`config.mk`:
```
export PLATFORM = ihp-sg13g2
export DESIGN_NAME = rv_sio
export DESIGN_NICKNAME = d
export VERILOG_FILES = /design/src/rtl/rv_types.sv /design/src/rtl/sio_fifo.sv /design/src/rtl/rv_sio.sv
export SDC_FILE = /design/constraint.sdc
export NUM_CORES = 1
export LEC_CHECK = 0
export BUFFER_PORTS_ARGS = -buffer_cell sg13g2_buf_2
export CAP_MARGIN = 20
export CORE_MARGIN = 20
export CORE_UTILIZATION = 57
export DETAILED_ROUTE_END_ITERATION = 7
export GPL_TIMING_DRIVEN = 0
export PLACE_DENSITY = 0.8
export SLEW_MARGIN = 20
export SYNTH_ARGS = -nofsm -noshare
export SYNTH_HDL_FRONTEND = slang
export SYNTH_HIERARCHICAL = 1
export SYNTH_SLANG_ARGS = --single-unit
export TNS_END_PERCENT = 5
```
`constraint.sdc`:
```
create_clock -name clk -period 2.75 [get_ports clk]
set_input_delay 0.1375 -clock clk [delete_from_list [all_inputs] [get_ports clk]]
set_output_delay 0.1375 -clock clk [all_outputs]
set_load 0.02 [all_outputs]
```
`src/rtl/rv_types.sv`:
```
// Shared types, register offsets and FSM state encodings for the rv_sio UART.
package rv_types;

    typedef logic [3:0]  u4_t;
    typedef logic [7:0]  u8_t;
    typedef logic [31:0] u32_t;

    localparam logic [4:0] ADR_DATA = 5'h00;
    localparam logic [4:0] ADR_STAT = 5'h04;
    localparam logic [4:0] ADR_CTRL = 5'h08;
    localparam logic [4:0] ADR_BAUD = 5'h0C;

    typedef enum logic {
        TX_IDLE,
        TX_RUN
    } tx_st_e;

    typedef enum logic [1:0] {
        RX_IDLE,
        RX_START,
        RX_DATA,
        RX_STOP
    } rx_st_e;

endpackage

```
`src/rtl/sio_fifo.sv`:
```
// Synchronous byte FIFO with full/empty flags; DEPTH=1 acts as a holding register.
module sio_fifo
    import rv_types::*;
#(
    parameter int DEPTH = 16
) (
    input  logic clk,
    input  logic xreset,
    input  logic push,
    input  u8_t  din,
    input  logic pop,
    output u8_t  dout,
    output logic full,
    output logic empty
);

    localparam int AW = (DEPTH > 1) ? $clog2(DEPTH) : 1;
    localparam int CW = $clog2(DEPTH + 1);

    u8_t           mem_q [DEPTH];
    logic [AW-1:0] wp_q, wp_d;
    logic [AW-1:0] rp_q, rp_d;
    logic [CW-1:0] cnt_q, cnt_d;
    logic          do_push;
    logic          do_pop;

    function automatic logic [AW-1:0] inc(input logic [AW-1:0] p);
        return (p == AW'(DEPTH - 1)) ? '0 : p + 1'b1;
    endfunction

    assign full    = (cnt_q == CW'(DEPTH));
    assign empty   = (cnt_q == '0);
    assign do_pop  = pop & ~empty;
    // a pop in the same cycle frees the slot a full FIFO needs for the push
    assign do_push = push & (~full | do_pop);
    assign dout    = mem_q[rp_q];

    always_comb begin
        wp_d  = do_push ? inc(wp_q) : wp_q;
        rp_d  = do_pop ? inc(rp_q) : rp_q;
        cnt_d = cnt_q + CW'(do_push) - CW'(do_pop);
    end

    always_ff @(posedge clk) begin
        if (xreset) begin
            wp_q  <= '0;
            rp_q  <= '0;
            cnt_q <= '0;
        end else begin
            wp_q  <= wp_d;
            rp_q  <= rp_d;
            cnt_q <= cnt_d;
        end
    end

    always_ff @(posedge clk) begin
        if (do_push) mem_q[wp_q] <= din;
    end

endmodule

```
`src/rtl/rv_sio.sv`:
```
// 8N1 UART with bus register window; define RV_SIO_FIFO_EN for FIFO_DEPTH-entry
// TX/RX FIFOs, otherwise single-byte holding registers.
module rv_sio
    import rv_types::*;
#(
    parameter int DIV_RST    = 867,
    parameter int FIFO_DEPTH = 16
) (
    input  logic        clk,
    input  logic        xreset,
    input  logic [4:0]  adr,
    input  logic        cs,
    input  logic        rdy,
    input  logic [3:0]  we,
    input  logic        re,
    input  logic [31:0] dw,
    output logic [31:0] dr,
    output logic        irq,
    input  logic        rxd,
    output logic        txd,
    input  logic        dsr,
    output logic        dtr,
    output logic        txen
);

`ifdef RV_SIO_FIFO_EN
    localparam int DEPTH = FIFO_DEPTH;
`else
    localparam int DEPTH = 1;
`endif

    logic        acc, rd_en, clr_ovr, clr_ferr;
    logic        tx_push, tx_pop, tx_full, tx_empty, tx_go;
    logic        rx_pop, rx_full, rx_empty, rx_done, rx_ferr;
    u8_t         tx_dout, rx_dout;
    u32_t        rdata;
    logic        unused_ok;

    logic [2:0]  ctrl_q, ctrl_d;
    logic [15:0] baud_q, baud_d;
    logic        ovr_q, ovr_d, ferr_q, ferr_d, irq_q, irq_d;
    u32_t        dr_q, dr_d;

    tx_st_e      tx_st_q, tx_st_d;
    logic [9:0]  tx_sh_q, tx_sh_d;
    u4_t         tx_bit_q, tx_bit_d;
    logic [15:0] tx_cnt_q, tx_cnt_d;
    logic        txen_q, txen_d;

    rx_st_e      rx_st_q, rx_st_d;
    logic        rx_s1_q, rx_s1_d, rx_s2_q, rx_s2_d, rx_prev_q, rx_prev_d;
    logic [15:0] rx_cnt_q, rx_cnt_d;
    logic [2:0]  rx_bit_q, rx_bit_d;
    u8_t         rx_sh_q, rx_sh_d;

    assign acc      = cs & rdy;
    assign rd_en    = acc & re;
    assign tx_push  = acc & we[0] & (adr == ADR_DATA);
    assign rx_pop   = rd_en & (adr == ADR_DATA);
    assign clr_ovr  = acc & we[0] & (adr == ADR_STAT) & dw[3];
    assign clr_ferr = acc & we[0] & (adr == ADR_STAT) & dw[4];
    assign tx_go    = (tx_st_q == TX_IDLE) & ~tx_empty & (~ctrl_q[2] | dsr);
    assign tx_pop   = tx_go;
    assign unused_ok = ^{dw[31:16], we[3:2], 1'(FIFO_DEPTH)};

    sio_fifo #(.DEPTH(DEPTH)) u_tx_fifo (
        .clk(clk), .xreset(xreset), .push(tx_push), .din(dw[7:0]),
        .pop(tx_pop), .dout(tx_dout), .full(tx_full), .empty(tx_empty)
    );

    sio_fifo #(.DEPTH(DEPTH)) u_rx_fifo (
        .clk(clk), .xreset(xreset), .push(rx_done), .din(rx_sh_q),
        .pop(rx_pop), .dout(rx_dout), .full(rx_full), .empty(rx_empty)
    );

    always_comb begin
        rdata = '0;
        unique case (adr)
            ADR_DATA: rdata = rx_empty ? '0 : {24'b0, rx_dout};
            ADR_STAT: rdata = {27'b0, ferr_q, ovr_q,
                               tx_empty & (tx_st_q == TX_IDLE),
                               tx_full, ~rx_empty};
            ADR_CTRL: rdata = {29'b0, ctrl_q};
            ADR_BAUD: rdata = {16'b0, baud_q};
            default:  rdata = '0;
        endcase
    end

    always_comb begin
        ctrl_d = ctrl_q;
        baud_d = baud_q;
        dr_d   = rd_en ? rdata : dr_q;
        if (acc && we[0] && adr == ADR_CTRL) ctrl_d = dw[2:0];
        if (acc && adr == ADR_BAUD) begin
            if (we[0]) baud_d[7:0]  = dw[7:0];
            if (we[1]) baud_d[15:8] = dw[15:8];
        end
        ovr_d  = (ovr_q & ~clr_ovr) | (rx_done & rx_full & ~rx_pop);
        ferr_d = (ferr_q & ~clr_ferr) | rx_ferr;
        irq_d  = (ctrl_q[0] & ~rx_empty) | (ctrl_q[1] & tx_empty);
    end

    // txd is the LSB of a shifter that idles at all-ones
    always_comb begin
        tx_st_d  = tx_st_q;
        tx_sh_d  = tx_sh_q;
        tx_bit_d = tx_bit_q;
        tx_cnt_d = tx_cnt_q;
        txen_d   = txen_q;
        unique case (tx_st_q)
            TX_IDLE: if (tx_go) begin
                tx_st_d  = TX_RUN;
                tx_sh_d  = {1'b1, tx_dout, 1'b0};
                tx_bit_d = '0;
                tx_cnt_d = baud_q;
                txen_d   = 1'b1;
            end
            TX_RUN: if (tx_cnt_q == '0) begin
                if (tx_bit_q == 4'd9) begin
                    tx_st_d = TX_IDLE;
                    tx_sh_d = '1;
                    txen_d  = 1'b0;
                end else begin
                    tx_bit_d = tx_bit_q + 1'b1;
                    tx_sh_d  = {1'b1, tx_sh_q[9:1]};
                    tx_cnt_d = baud_q;
                end
            end else begin
                tx_cnt_d = tx_cnt_q - 1'b1;
            end
            default: tx_st_d = TX_IDLE;
        endcase
    end

    always_comb begin
        rx_s1_d   = rxd;
        rx_s2_d   = rx_s1_q;
        rx_prev_d = rx_s2_q;
        rx_st_d   = rx_st_q;
        rx_cnt_d  = rx_cnt_q;
        rx_bit_d  = rx_bit_q;
        rx_sh_d   = rx_sh_q;
        rx_done   = 1'b0;
        rx_ferr   = 1'b0;
        unique case (rx_st_q)
            RX_IDLE: if (rx_prev_q && !rx_s2_q) begin
                rx_st_d  = RX_START;
                rx_cnt_d = baud_q >> 1;
            end
            RX_START: if (rx_cnt_q == '0) begin
                rx_st_d  = rx_s2_q ? RX_IDLE : RX_DATA;
                rx_cnt_d = baud_q;
                rx_bit_d = '0;
            end else begin
                rx_cnt_d = rx_cnt_q - 1'b1;
            end
            RX_DATA: if (rx_cnt_q == '0) begin
                rx_sh_d  = {rx_s2_q, rx_sh_q[7:1]};
                rx_cnt_d = baud_q;
                rx_bit_d = rx_bit_q + 1'b1;
                if (rx_bit_q == 3'd7) rx_st_d = RX_STOP;
            end else begin
                rx_cnt_d = rx_cnt_q - 1'b1;
            end
            RX_STOP: if (rx_cnt_q == '0) begin
                rx_st_d = RX_IDLE;
                rx_done = rx_s2_q;
                rx_ferr = ~rx_s2_q;
            end else begin
                rx_cnt_d = rx_cnt_q - 1'b1;
            end
            default: rx_st_d = RX_IDLE;
        endcase
    end

    always_ff @(posedge clk) begin
        if (xreset) begin
            ctrl_q    <= '0;
            baud_q    <= 16'(DIV_RST);
            ovr_q     <= 1'b0;
            ferr_q    <= 1'b0;
            irq_q     <= 1'b0;
            dr_q      <= '0;
            tx_st_q   <= TX_IDLE;
            tx_sh_q   <= '1;
            tx_bit_q  <= '0;
            tx_cnt_q  <= '0;
            txen_q    <= 1'b0;
            rx_st_q   <= RX_IDLE;
            rx_s1_q   <= 1'b1;
            rx_s2_q   <= 1'b1;
            rx_prev_q <= 1'b1;
            rx_cnt_q  <= '0;
            rx_bit_q  <= '0;
            rx_sh_q   <= '0;
        end else begin
            ctrl_q    <= ctrl_d;
            baud_q    <= baud_d;
            ovr_q     <= ovr_d;
            ferr_q    <= ferr_d;
            irq_q     <= irq_d;
            dr_q      <= dr_d;
            tx_st_q   <= tx_st_d;
            tx_sh_q   <= tx_sh_d;
            tx_bit_q  <= tx_bit_d;
            tx_cnt_q  <= tx_cnt_d;
            txen_q    <= txen_d;
            rx_st_q   <= rx_st_d;
            rx_s1_q   <= rx_s1_d;
            rx_s2_q   <= rx_s2_d;
            rx_prev_q <= rx_prev_d;
            rx_cnt_q  <= rx_cnt_d;
            rx_bit_q  <= rx_bit_d;
            rx_sh_q   <= rx_sh_d;
        end
    end

    assign dr   = dr_q;
    assign irq  = irq_q;
    assign txd  = tx_sh_q[0];
    assign txen = txen_q;
    assign dtr  = ~rx_full;

endmodule

```
* Yosys cells after proc, flatten, opt, wreduce, memory -nomap -nowiden
Memories as Yosys holds them, arrays and structs flattened.
Index checks and enable logic that the tools add are counted.
W data, S select, Z words.
** Word-level totals
- Register bits :: 120
- Bits in writable memories :: 16
- Input port bits :: 48
- Output and inout port bits :: 36
- Word-level logic and storage cells :: 150
- Memories :: 2
** Operators by class
- Add/subtract/negate cells :: 8
- Equality and inequality tests :: 19
- Mux-type cells :: 44
- Bitwise operators :: 35
- Reductions and logical operators :: 21
** Memory list
- u_rx_fifo.mem_q :: depth 1, width 8, read ports 1, clocked after memory_dff 0, write ports 1, RTL line sio_fifo.sv:20 : u8_t mem_q [DEPTH];
- u_tx_fifo.mem_q :: depth 1, width 8, read ports 1, clocked after memory_dff 0, write ports 1, RTL line sio_fifo.sv:20
** Operators with widths (count)
- $mux W16 :: 6
- $pmux W16 S4 :: 1
- $pmux W16 S3 :: 1
- $logic_not A16 Y1 :: 2
- $pmux W16 S2 :: 1
- $sub A16 B1 Y16 const B :: 2
- $and A1 B1 Y1 :: 21
- $mux W10 :: 2
- $pmux W10 S2 :: 1
- $mux W1 :: 14
- $ne A2 B2 Y1 const B :: 7
- $mux W2 :: 6
- $mux W4 :: 3
- $reduce_and A2 Y1 :: 6
- $eq A5 B4 Y1 const B :: 2
- $mux W9 :: 1
- $reduce_and A3 Y1 :: 3
- $mux W8 :: 1
- $not A1 Y1 :: 8
- $pmux W2 S4 :: 1
- $pmux W4 S2 :: 1
- $mux W3 :: 2
- $ne A2 B1 Y1 const B :: 3
- $or A1 B1 Y1 :: 6
- 19 further kinds :: 26

* Logic depth before layout (Yosys ltp)
Gate-level depths: netlist of the first run.
- Depth after elaboration :: 8
- Gate-level depth with buffers :: 9
- Depth with buffers taken out :: 7

* Cells and area by module
The synthesis of the first run kept the hierarchy.
** Modules (own cells, without submodules)
- rv_sio :: instances 1, cells each 750, area an instance 10860.3 um2, sequential area each 4947.9 um2
- sio_fifo :: instances 2, cells each 23, area an instance 638.7 um2, sequential area each 440.9 um2

* Worst setup path before layout of the first run
No wires, ideal clock.
- Kind :: reg2reg
- From :: reg rx_cnt_q[0]
- To :: mem u_rx_fifo/mem_q[0][1] (netlist bit)
- Setup time :: 0.118 ns
- Data arrival time :: 1.389 ns
- Path slack :: 1.243 ns
- Cell stages (with the launch flop) :: 9
- Path buffers :: 3
- Cell sequence :: dfrbpq_1 > buf_8 > nor4_2 > nand4_1 > buf_2 > buf_2 > nor4_2 > nand2_2 > mux2_1
** On the way
- Word-level cells in the longest chain between the ends :: 6
** Ends and longest elaborated chain
- from (decl) :: RTL line rv_sio.sv:52 : logic [15:0] rx_cnt_q, rx_cnt_d;
- from (signal assigned) :: RTL line rv_sio.sv:212 : rx_cnt_q <= rx_cnt_d;
- $logic_not A16 Y1 :: RTL line rv_sio.sv:165 : RX_STOP: if (rx_cnt_q == '0) begin
- $mux W1 :: RTL line rv_sio.sv:165
- $mux W1 :: RTL line rv_sio.sv:145 : unique case (rx_st_q)
- via rx_done :: RTL line rv_sio.sv:34 : logic rx_pop, rx_full, rx_empty, rx_done, rx_ferr;
- $and A1 B1 Y1 :: RTL line sio_fifo.sv:35 : assign do_push = push & (~full | do_pop);
- $mux W1 :: RTL line sio_fifo.sv:57 : if (do_push) mem_q[wp_q] <= din;
- $mux W1 (implied by the code) :: RTL line sio_fifo.sv:57
- to (decl) :: RTL line sio_fifo.sv:20
The timed path passes the listed nets, and every way through them passes these cells.

* Worst setup path in the final report of the first run
- From :: reg rx_cnt_q[0]
- To :: mem u_rx_fifo/mem_q[0][2] (netlist bit)
Same word-level chain as after synthesis.

==> results of run 1 <==
==> routing by layer <==
layer / vias to the layer above / share of wire (%) / track usage, %
Metal5: - / 0.060 / 0
Metal1: 3314 / - / -
Metal3: 375 / 45 / 18.76
Metal4: 2 / 7.2 / 0.3928
Metal2: 3171 / 48 / 29.70
==> critical path, stage by stage (launching register included) <==
cell      delay (ns)
dfrbpq_1        0.18
buf_8           0.08
nor4_2          0.33
nand4_1         0.18
buf_2           0.15
buf_2           0.10
buf_1           0.15
nor4_2          0.28
nand2_2         0.27
mux2_1          0.20
==> power breakdown <==
part / internal [mW] / total, mW / switching, mW
clock network: 1.73 / 2.43 / 0.699
logic: 0.163 / 0.424 / 0.260
registers: 2.36 / 2.39 / 0.0218
==> logic make-up (layout without fill, tap and decap cells) <==
family / after synthesis / count (layout) / synth area share, %
AO/OA/AOI/OAI: 196 / 196 / 15.68
XOR/XNOR: 4 / 4 / 0.4784
buffers and inverters: 113 / 277 / 6.846
flip-flops: 119 / 119 / 48.03
multiplexers: 24 / 24 / 3.588
other: 4 / 135 / 0.2392
AND/OR/NAND/NOR: 336 / 336 / 25.14
==> stage by stage <==
stage	total power, mW	worst slack, ns	cells	utilization (%)	hold slack [ns]
finish	5.239	0.6975	1091	76.99	0.1449
detailed placement	2.790	0.7901	1015	67.91	0.2713
global route	5.381	0.5814	1091	76.99	0.1367
CTS	5.221	0.7592	1091	76.99	0.1210
floorplan	2.677	1.243	927	-	0.1902
global placement	2.770	0.9142	974	66.44	0.2707
==> state kept, by name (all words and copies together) (netlist names), 4 cells and up <==
register	flops
rx_sh_q	8
baud_q	16
u_rx_fifo/mem_q	8
tx_sh_q	9
dr	16
tx_cnt_q	16
u_tx_fifo/mem_q	8
tx_bit_q	4
rx_cnt_q	16
==> area by class of cell <==
class,instances,area share (%)
flip-flops and latches,119,37.23
multi-input cells,560,34.79
clock buffers,49,9.605
repair buffers,106,6.500
tie cells,135,6.257
plain buffers,79,4.125
inverters,34,1.182
clock inverters,9,0.3128
==> cell usage in the layout, fill, tap and decap left out, types with 6 or more instances in the layout <==
cell	synthesis	routed
o21ai_1	75	75
or3_1	7	7
a21oi_1	84	84
and2_1	12	12
buf_16	0	16
buf_8	3	36
nor4_2	6	6
buf_2	5	52
nor4_1	22	22
tielo	1	16
nand4_1	7	7
a22oi_1	19	19
inv_1	34	43
nand2b_1	20	20
nor3_1	21	21
buf_1	69	110
dlygate4sd3_1	0	18
a221oi_1	14	14
nand2_1	96	96
nand3_1	57	57
tiehi	3	119
nand2_2	6	6
dfrbpq_1	119	119
or2_1	13	13
nand3b_1	8	8
nor2_1	44	44
mux2_1	24	24
==> final timing paths <==
kind,cells after the start,endpoint,slack [ns]
setup / recovery,9,u_rx_fifo/mem_q[0][2],0.70
hold / removal,4,u_tx_fifo/full,0.14
setup reg to reg,9,u_rx_fifo/mem_q[0][2],0.70
hold reg to reg,2,dr[10],0.29
==> repair_timing <==
action                                 4_1_cts  5_1_grt
hold buffers                                18        0
endpoints found under the hold margin       28        0
setup buffers                                0        0
==> impl_results.md, run 1 <==
* Vias per cell at 6.290
* DR WL/cell at 27.45 um
* # diodes at 0
* TNS Setup at 0 ns
* Core ar. at 20340 um^2
* Routed WL at 29950 um
* CP Launch Type: flip-flop
* Post-synthesis cell count at 796
* Post-route cell area at 15660 um^2
* Via Count at 6862
* Part of the cycle the worst path needs at 74.64%
* Detailed Route Iter0 Violations at 542
* Metal2 WL at 14390 um
* RD Place Congestion at 0.5500
* Vias in the first global route at 6758
* Hold Path Class: input port to flip-flop
* Critical path class: flip-flop to flip-flop
* Drt drc at 0
* CP Launch Point: rx_cnt_q[0]
* Layout Nets at 1132
* Critical Path Fanout Max at 8
* Crit end category: flip-flop
* Synthesis-to-finish area growth at 29.01%
* Share of the synthesized area in the top cell type at 48.03%
* WP data required at 2.99 ns
* Global-route usage over all layers at 11.90%
* Largest net degree at the start of global routing at 17
* Die W at 185.9 um
* Fmax at 0.4872 GHz
* WP data arrival at 2.29 ns
* Mapped Area at 12140 um^2
* CTS Buffer Depth at 3
* Fill count at 885
* # Taps at 0
* Least-Margin Pin Slew at 0.6583 ns
* Initial antenna violation count at 0
* Post-synth top cells: dfrbpq_1, nand2_1, a21oi_1
* Top cells by area, synth: dfrbpq_1, a21oi_1, nand2_1
* Avg Inst Size Synth at 15.25 um^2
* Min-delay src: adr[3]
* RSZ-0062 raised after global routing: no
* Clock sink count at 119
* Port Buffers at 47
* First-pass GRT wire length at 46090 um
* Peak supply drop at 0.004696 V
* Power per standard cell area at 334.6 nW/um^2
* Post-layout minimum cycle time at 2.052 ns
* Max-fanout violation count at 1
* Dpl hpwl at 21860 um
* Failing checks: max-fanout violations
* Routed Metal4 length at 2171 um
* Initial DRT Pass Iterations at 4
* Total of max-cap violations at 0
* Post-synthesis sequential area ratio at 48.03%
* Cell taking the most area after synthesis: dfrbpq_1
* Register area at 5830 um^2
* CTS HTree Levels at 5
* Top_reg_cell synth: dfrbpq_1
* Antenna-violating nets left at 0
* Multi-input gate area at 5449 um^2
* Outcome: finished, violations left
* Die Y at 185.9 um
* Final Slew Violations at 0
* Final setup vio count at 0
* Pleak at 398.8 nW
* Share of cells above drive strength 1 at 11.37%
* Worst Clk Skew at 0.006393 ns
* Initial Util at 59.67%
* Worst-path clk slew at 0.02 ns
* Yosys cell types at 36
* Syn. warnings at 5
* Full die area at 34570 um^2
* CTS tree: built
* Most common cell in the netlist: dfrbpq_1
* Slew HR at 73.75%
* DP Area at 13810 um^2
* R2r startpoint: rx_cnt_q[0]
* Root Driver: buf_8
* Worst skew pair latency at 0.36 ns
* Post-CTS resize count at 0
* TritonCTS Buffers at 49
* Total gr overflow at 0
* # rows at 37
* Final hold violation count at 0
* Number of I/O pins at 84
* Metal3 WL at 13380 um
* Synth Register Bits at 119
Power figures use the tool's default switching activity.
==> run 2, diff against run 1 <==
--- a/config.mk
+++ b/config.mk
@@ -5,13 +5,14 @@
 export SDC_FILE = /design/constraint.sdc
 export NUM_CORES = 1
 export LEC_CHECK = 0
+export ABC_AREA = 1
 export BUFFER_PORTS_ARGS = -buffer_cell sg13g2_buf_2
 export CAP_MARGIN = 20
 export CORE_MARGIN = 20
-export CORE_UTILIZATION = 57
+export CORE_UTILIZATION = 53
 export DETAILED_ROUTE_END_ITERATION = 7
 export GPL_TIMING_DRIVEN = 0
-export PLACE_DENSITY = 0.8
+export PLACE_DENSITY = 0.78
 export SLEW_MARGIN = 20
 export SYNTH_ARGS = -nofsm -noshare
 export SYNTH_HDL_FRONTEND = slang
==> constraint.sdc (replaced) <==
create_clock -name clk -period 1.65 [get_ports clk]
set_input_delay 0.0825 -clock clk [delete_from_list [all_inputs] [get_ports clk]]
set_output_delay 0.0825 -clock clk [all_outputs]
set_load 0.02 [all_outputs]
==> impl_results.md, run 2 <==
* Outcome: finished, violations left
* Failing checks: max-fanout violations, negative setup slack
* Initial Util at 55.19% (-4.5 points)
* Routed WL at 28840 um (-3.7%)
* Total gr overflow at 0 (unchanged)
* First-pass GRT wire length at 44810 um (-2.8%)
* Largest net degree at the start of global routing at 17 (unchanged)
* Avg Inst Size Synth at 14.30 um^2 (-6.2%)
* Initial DRT Pass Iterations at 4 (unchanged)
* R2r setup slk at -0.29 ns (-0.98 ns)
* Setup WS post-layout at -0.2866 ns (-0.9841 ns)
* Worst-path clk slew at 0.03 ns (about the same)
* Synth Register Bits at 119 (unchanged)
* Pleak at 449.5 nW (+13%)
* Hold EP: baud_q[5]
* Part of the cycle the worst path needs at 117.4% (+43 points)
* CTS HTree Levels at 5 (unchanged)
* Power per standard cell area at 711.6 nW/um^2 (+110%)
* Root Driver: buf_8
* Drt drc at 0 (unchanged)
* Syn. warnings at 5 (unchanged)
* Most common cell in the netlist: nand2_1
* Via Count at 6727 (-2.0%)
* CP delay by family, top: simple AND/OR/NAND/NOR gates
* Worst skew pair latency at 0.37 ns (about the same)
* Reg2reg end: u_rx_fifo/mem_q[0][0]
* Post-synthesis cell count at 825 (+3.6%)
* Fmax at 0.5164 GHz (+6.0%)
* Detailed Route Iter0 Violations at 500 (-7.7%)
* Clock sink count at 119 (unchanged)
* Critical Path Fanout Max at 8 (unchanged)
* Die W at 189.2 um (+1.7%)
* Top cells by area, synth: dfrbpq_1, nand2_1, o21ai_1
* Min-delay src: adr[1]
* Post-synthesis sequential area ratio at 49.42% (+1.4 points)
* Dpl hpwl at 19590 um (-10%)
* Most frequent cells in the layout: tiehi, nand2_1, dfrbpq_1
* R2r startpoint: rx_cnt_q[0]
* Critical path class: flip-flop to flip-flop
* Initial antenna violation count at 0 (unchanged)
* Total of max-cap violations at 0 (unchanged)
* CTS tree: built
* Overall power at 11.61 mW (+120%)
* Mapped Area at 11800 um^2 (-2.8%)
* WP data required at 1.90 ns (-1.09 ns)
* Fill count at 894 (+1.0%)
* Full die area at 35790 um^2 (+3.5%)
* WP data arrival at 2.18 ns (-0.11 ns)
* CP Launch Type: flip-flop
* XOR/XNOR Fraction of Synth Area at 1.846% (+1.4 points)
* Final setup vio count at 66 (+66)
* Buf+Inv Stages, Crit Path at 4 (unchanged)
* Simple-gate portion of the synthesized area at 22.94% (-2.2 points)
* Post-layout minimum cycle time at 1.937 ns (-0.1159 ns)
* Number of I/O pins at 84 (unchanged)
* Compound-Gate Fraction of Synth Area at 17.03% (+1.4 points)
* Vias in the first global route at 6541 (-3.2%)
* Hold depth at 5 (+1)
* Least-Margin Pin Slew at 0.4574 ns (-0.2009 ns)
* Antenna-violating nets left at 0 (unchanged)
* Post-synth top cells: nand2_1, dfrbpq_1, o21ai_1
* # diodes at 0 (unchanged)
* Worst Clk Skew at 0.005211 ns (-0.001183 ns)
* Final Slew Violations at 0 (unchanged)
* Crit end category: flip-flop
* Global-route usage over all layers at 10.92% (-0.98 points)
* Max stage delay on crit path at 0.19 ns (-0.14 ns)
* CTS Buffer Depth at 3 (unchanged)
* Critical-path top delay cell: dfrbpq_2
* Vias per cell at 5.720 (-9.1%)
* RD Place Congestion at 0.5258 (-4.4%)
* DR WL/cell at 24.52 um (-11%)
* Worst-case reg-to-reg path depth at 16 (+7)
* Port Buffers at 49 (+4.3%)
* RSZ-0062 raised after global routing: yes
* Crit path cell chain: nor3_2 -> nand2b_2 -> nor3_2 -> nand3_1 -> nor3_2 -> nand3_1 -> buf_2 -> nor3_2 -> nand2_2 -> buf_8 -> nor2_2 -> buf_8 -> buf_16 -> nand2_2 -> nand2_1 -> nand2_1
* Largest family of logic cells by synthesized area: simple AND/OR/NAND/NOR gates
* Top_reg_cell synth: dfrbpq_1
* Slew HR at 81.76% (+8.0 points)
* # rows at 38 (+2.7%)
* Core ar. at 21370 um^2 (+5.1%)
* Max-fanout violation count at 1 (unchanged)
* # Taps at 0 (unchanged)
* TritonCTS Buffers at 49 (unchanged)
* Cell taking the most area after synthesis: dfrbpq_1
* Mux contribution to synthesized area at 0% (-3.6 points)
* Final hold violation count at 0 (unchanged)
* Share of the synthesized area in the top cell type at 49.42% (+1.4 points)
* Share of cells above drive strength 1 at 18.62% (+7.3 points)
* Yosys cell types at 34 (-5.6%)
* Hold Path Class: input port to flip-flop
* Most frequent CP cell: nor3_2
* Layout Nets at 1217 (+7.5%)
* Commonest non-fill, non-tap cell in the layout: tiehi
* Synthesis-to-finish area growth at 38.26%
* Peak supply drop at 0.01243 V (+160%)
* Util after Layout at 76.30% (-0.69 points)
* Die Y at 189.2 um (+1.7%)
==> run 2: cell types whose count changed after synthesis, sizes merged, moves of 12 or more <==
cell / change
a21oi: +16
a221oi: -12
buf: -27
inv: +58
mux2: -24
nand2: +49
nor2: +19
nor4: -27
o21ai: +28
or2: -12
==> run 2: kinds of logic after synthesis <==
group / count (synthesis)
and+or+nand+nor: 327
xor gates and xnor gates: 15
other: 4
buffers and inverters: 144
DFF: 119
AOI/OAI and AO/OA: 216
==> run 2: worst reg2reg max path, stage delays in order, from the launching register on <==
cell      delay, ns
dfrbpq_2       0.19
nor3_2         0.13
nand2b_2       0.08
nor3_2         0.10
nand3_1        0.16
nor3_2         0.15
nand3_1        0.10
buf_2          0.11
nor3_2         0.10
nand2_2        0.08
buf_8          0.09
nor2_2         0.10
buf_8          0.11
buf_16         0.07
nand2_2        0.12
nand2_1        0.08
nand2_1        0.05
==> run 2: timing repair <==
| action | CTS | global route |
|---|---|---|
| endpoints found under the hold margin | 31 | 0 |
| pin swaps | 31 | 22 |
| setup endpoints to repair | 71 | 71 |
| gates resized for setup | 77 | 30 |
| setup buffers | 66 | 12 |
| hold buffers | 18 | 0 |
==> run 2: worst max path at each step <==
stage,from,to,slack [ns],depth (start not counted)
after floorplan,rx_cnt_q[0],u_rx_fifo/mem_q[0][0],-0.15,14
after global placement,rx_cnt_q[0],u_rx_fifo/mem_q[0][3],-0.55,14
after detailed placement,rx_cnt_q[0],u_rx_fifo/mem_q[0][1],-1.00,16
after CTS,rx_cnt_q[1],u_rx_fifo/mem_q[0][1],-0.31,15
after global routing,rx_cnt_q[0],u_rx_fifo/mem_q[0][0],-0.41,16
final,rx_cnt_q[0],u_rx_fifo/mem_q[0][0],-0.29,16
==> run 2: power breakdown <==
group          switching, mW  internal [mW]
Combinational           1.67           1.39
Sequential             0.167           4.33
Clock                   1.16           2.88
==> run 2: layout make-up <==
cell class / count / area [um^2] / share of cell area [%]
sequential: 119 / 5839 / 35.80
tie: 135 / 979.8 / 6.008
inverter: 92 / 526.2 / 3.227
clock inverter: 9 / 48.99 / 0.3004
multi-input combinational: 558 / 5102 / 31.29
clock buffer: 49 / 1504 / 9.223
timing repair buffer: 163 / 1785 / 10.95
buffer: 51 / 522.5 / 3.204
==> run 2: routing by layer <==
metal | wire length [um] | track usage (%)
Metal5 | 5 | 0
Metal2 | 15180 | 29.07
Metal3 | 11390 | 15.31
Metal4 | 2265 | 1.057
==> run 2: stage by stage <==
| step | setup WS (ns) | hold WS (ns) | TNS [ns] | area, um^2 | instances |
|---|---|---|---|---|---|
| 3_5_place_dp | -1.000 | 0.2223 | -45.42 | 13490 | 1045 |
| 5_1_grt | -0.4144 | 0.09940 | -17.91 | 16310 | 1176 |
| 2_1_floorplan | -0.1466 | 0.1352 | -3.338 | 12760 | 956 |
| 3_3_place_gp | -0.5461 | 0.2199 | -24.70 | 13200 | 1005 |
| 6_report | -0.2866 | 0.1003 | -9.749 | 16310 | 1176 |
| 4_1_cts | -0.3059 | 0.06345 | -9.815 | 16210 | 1179 |
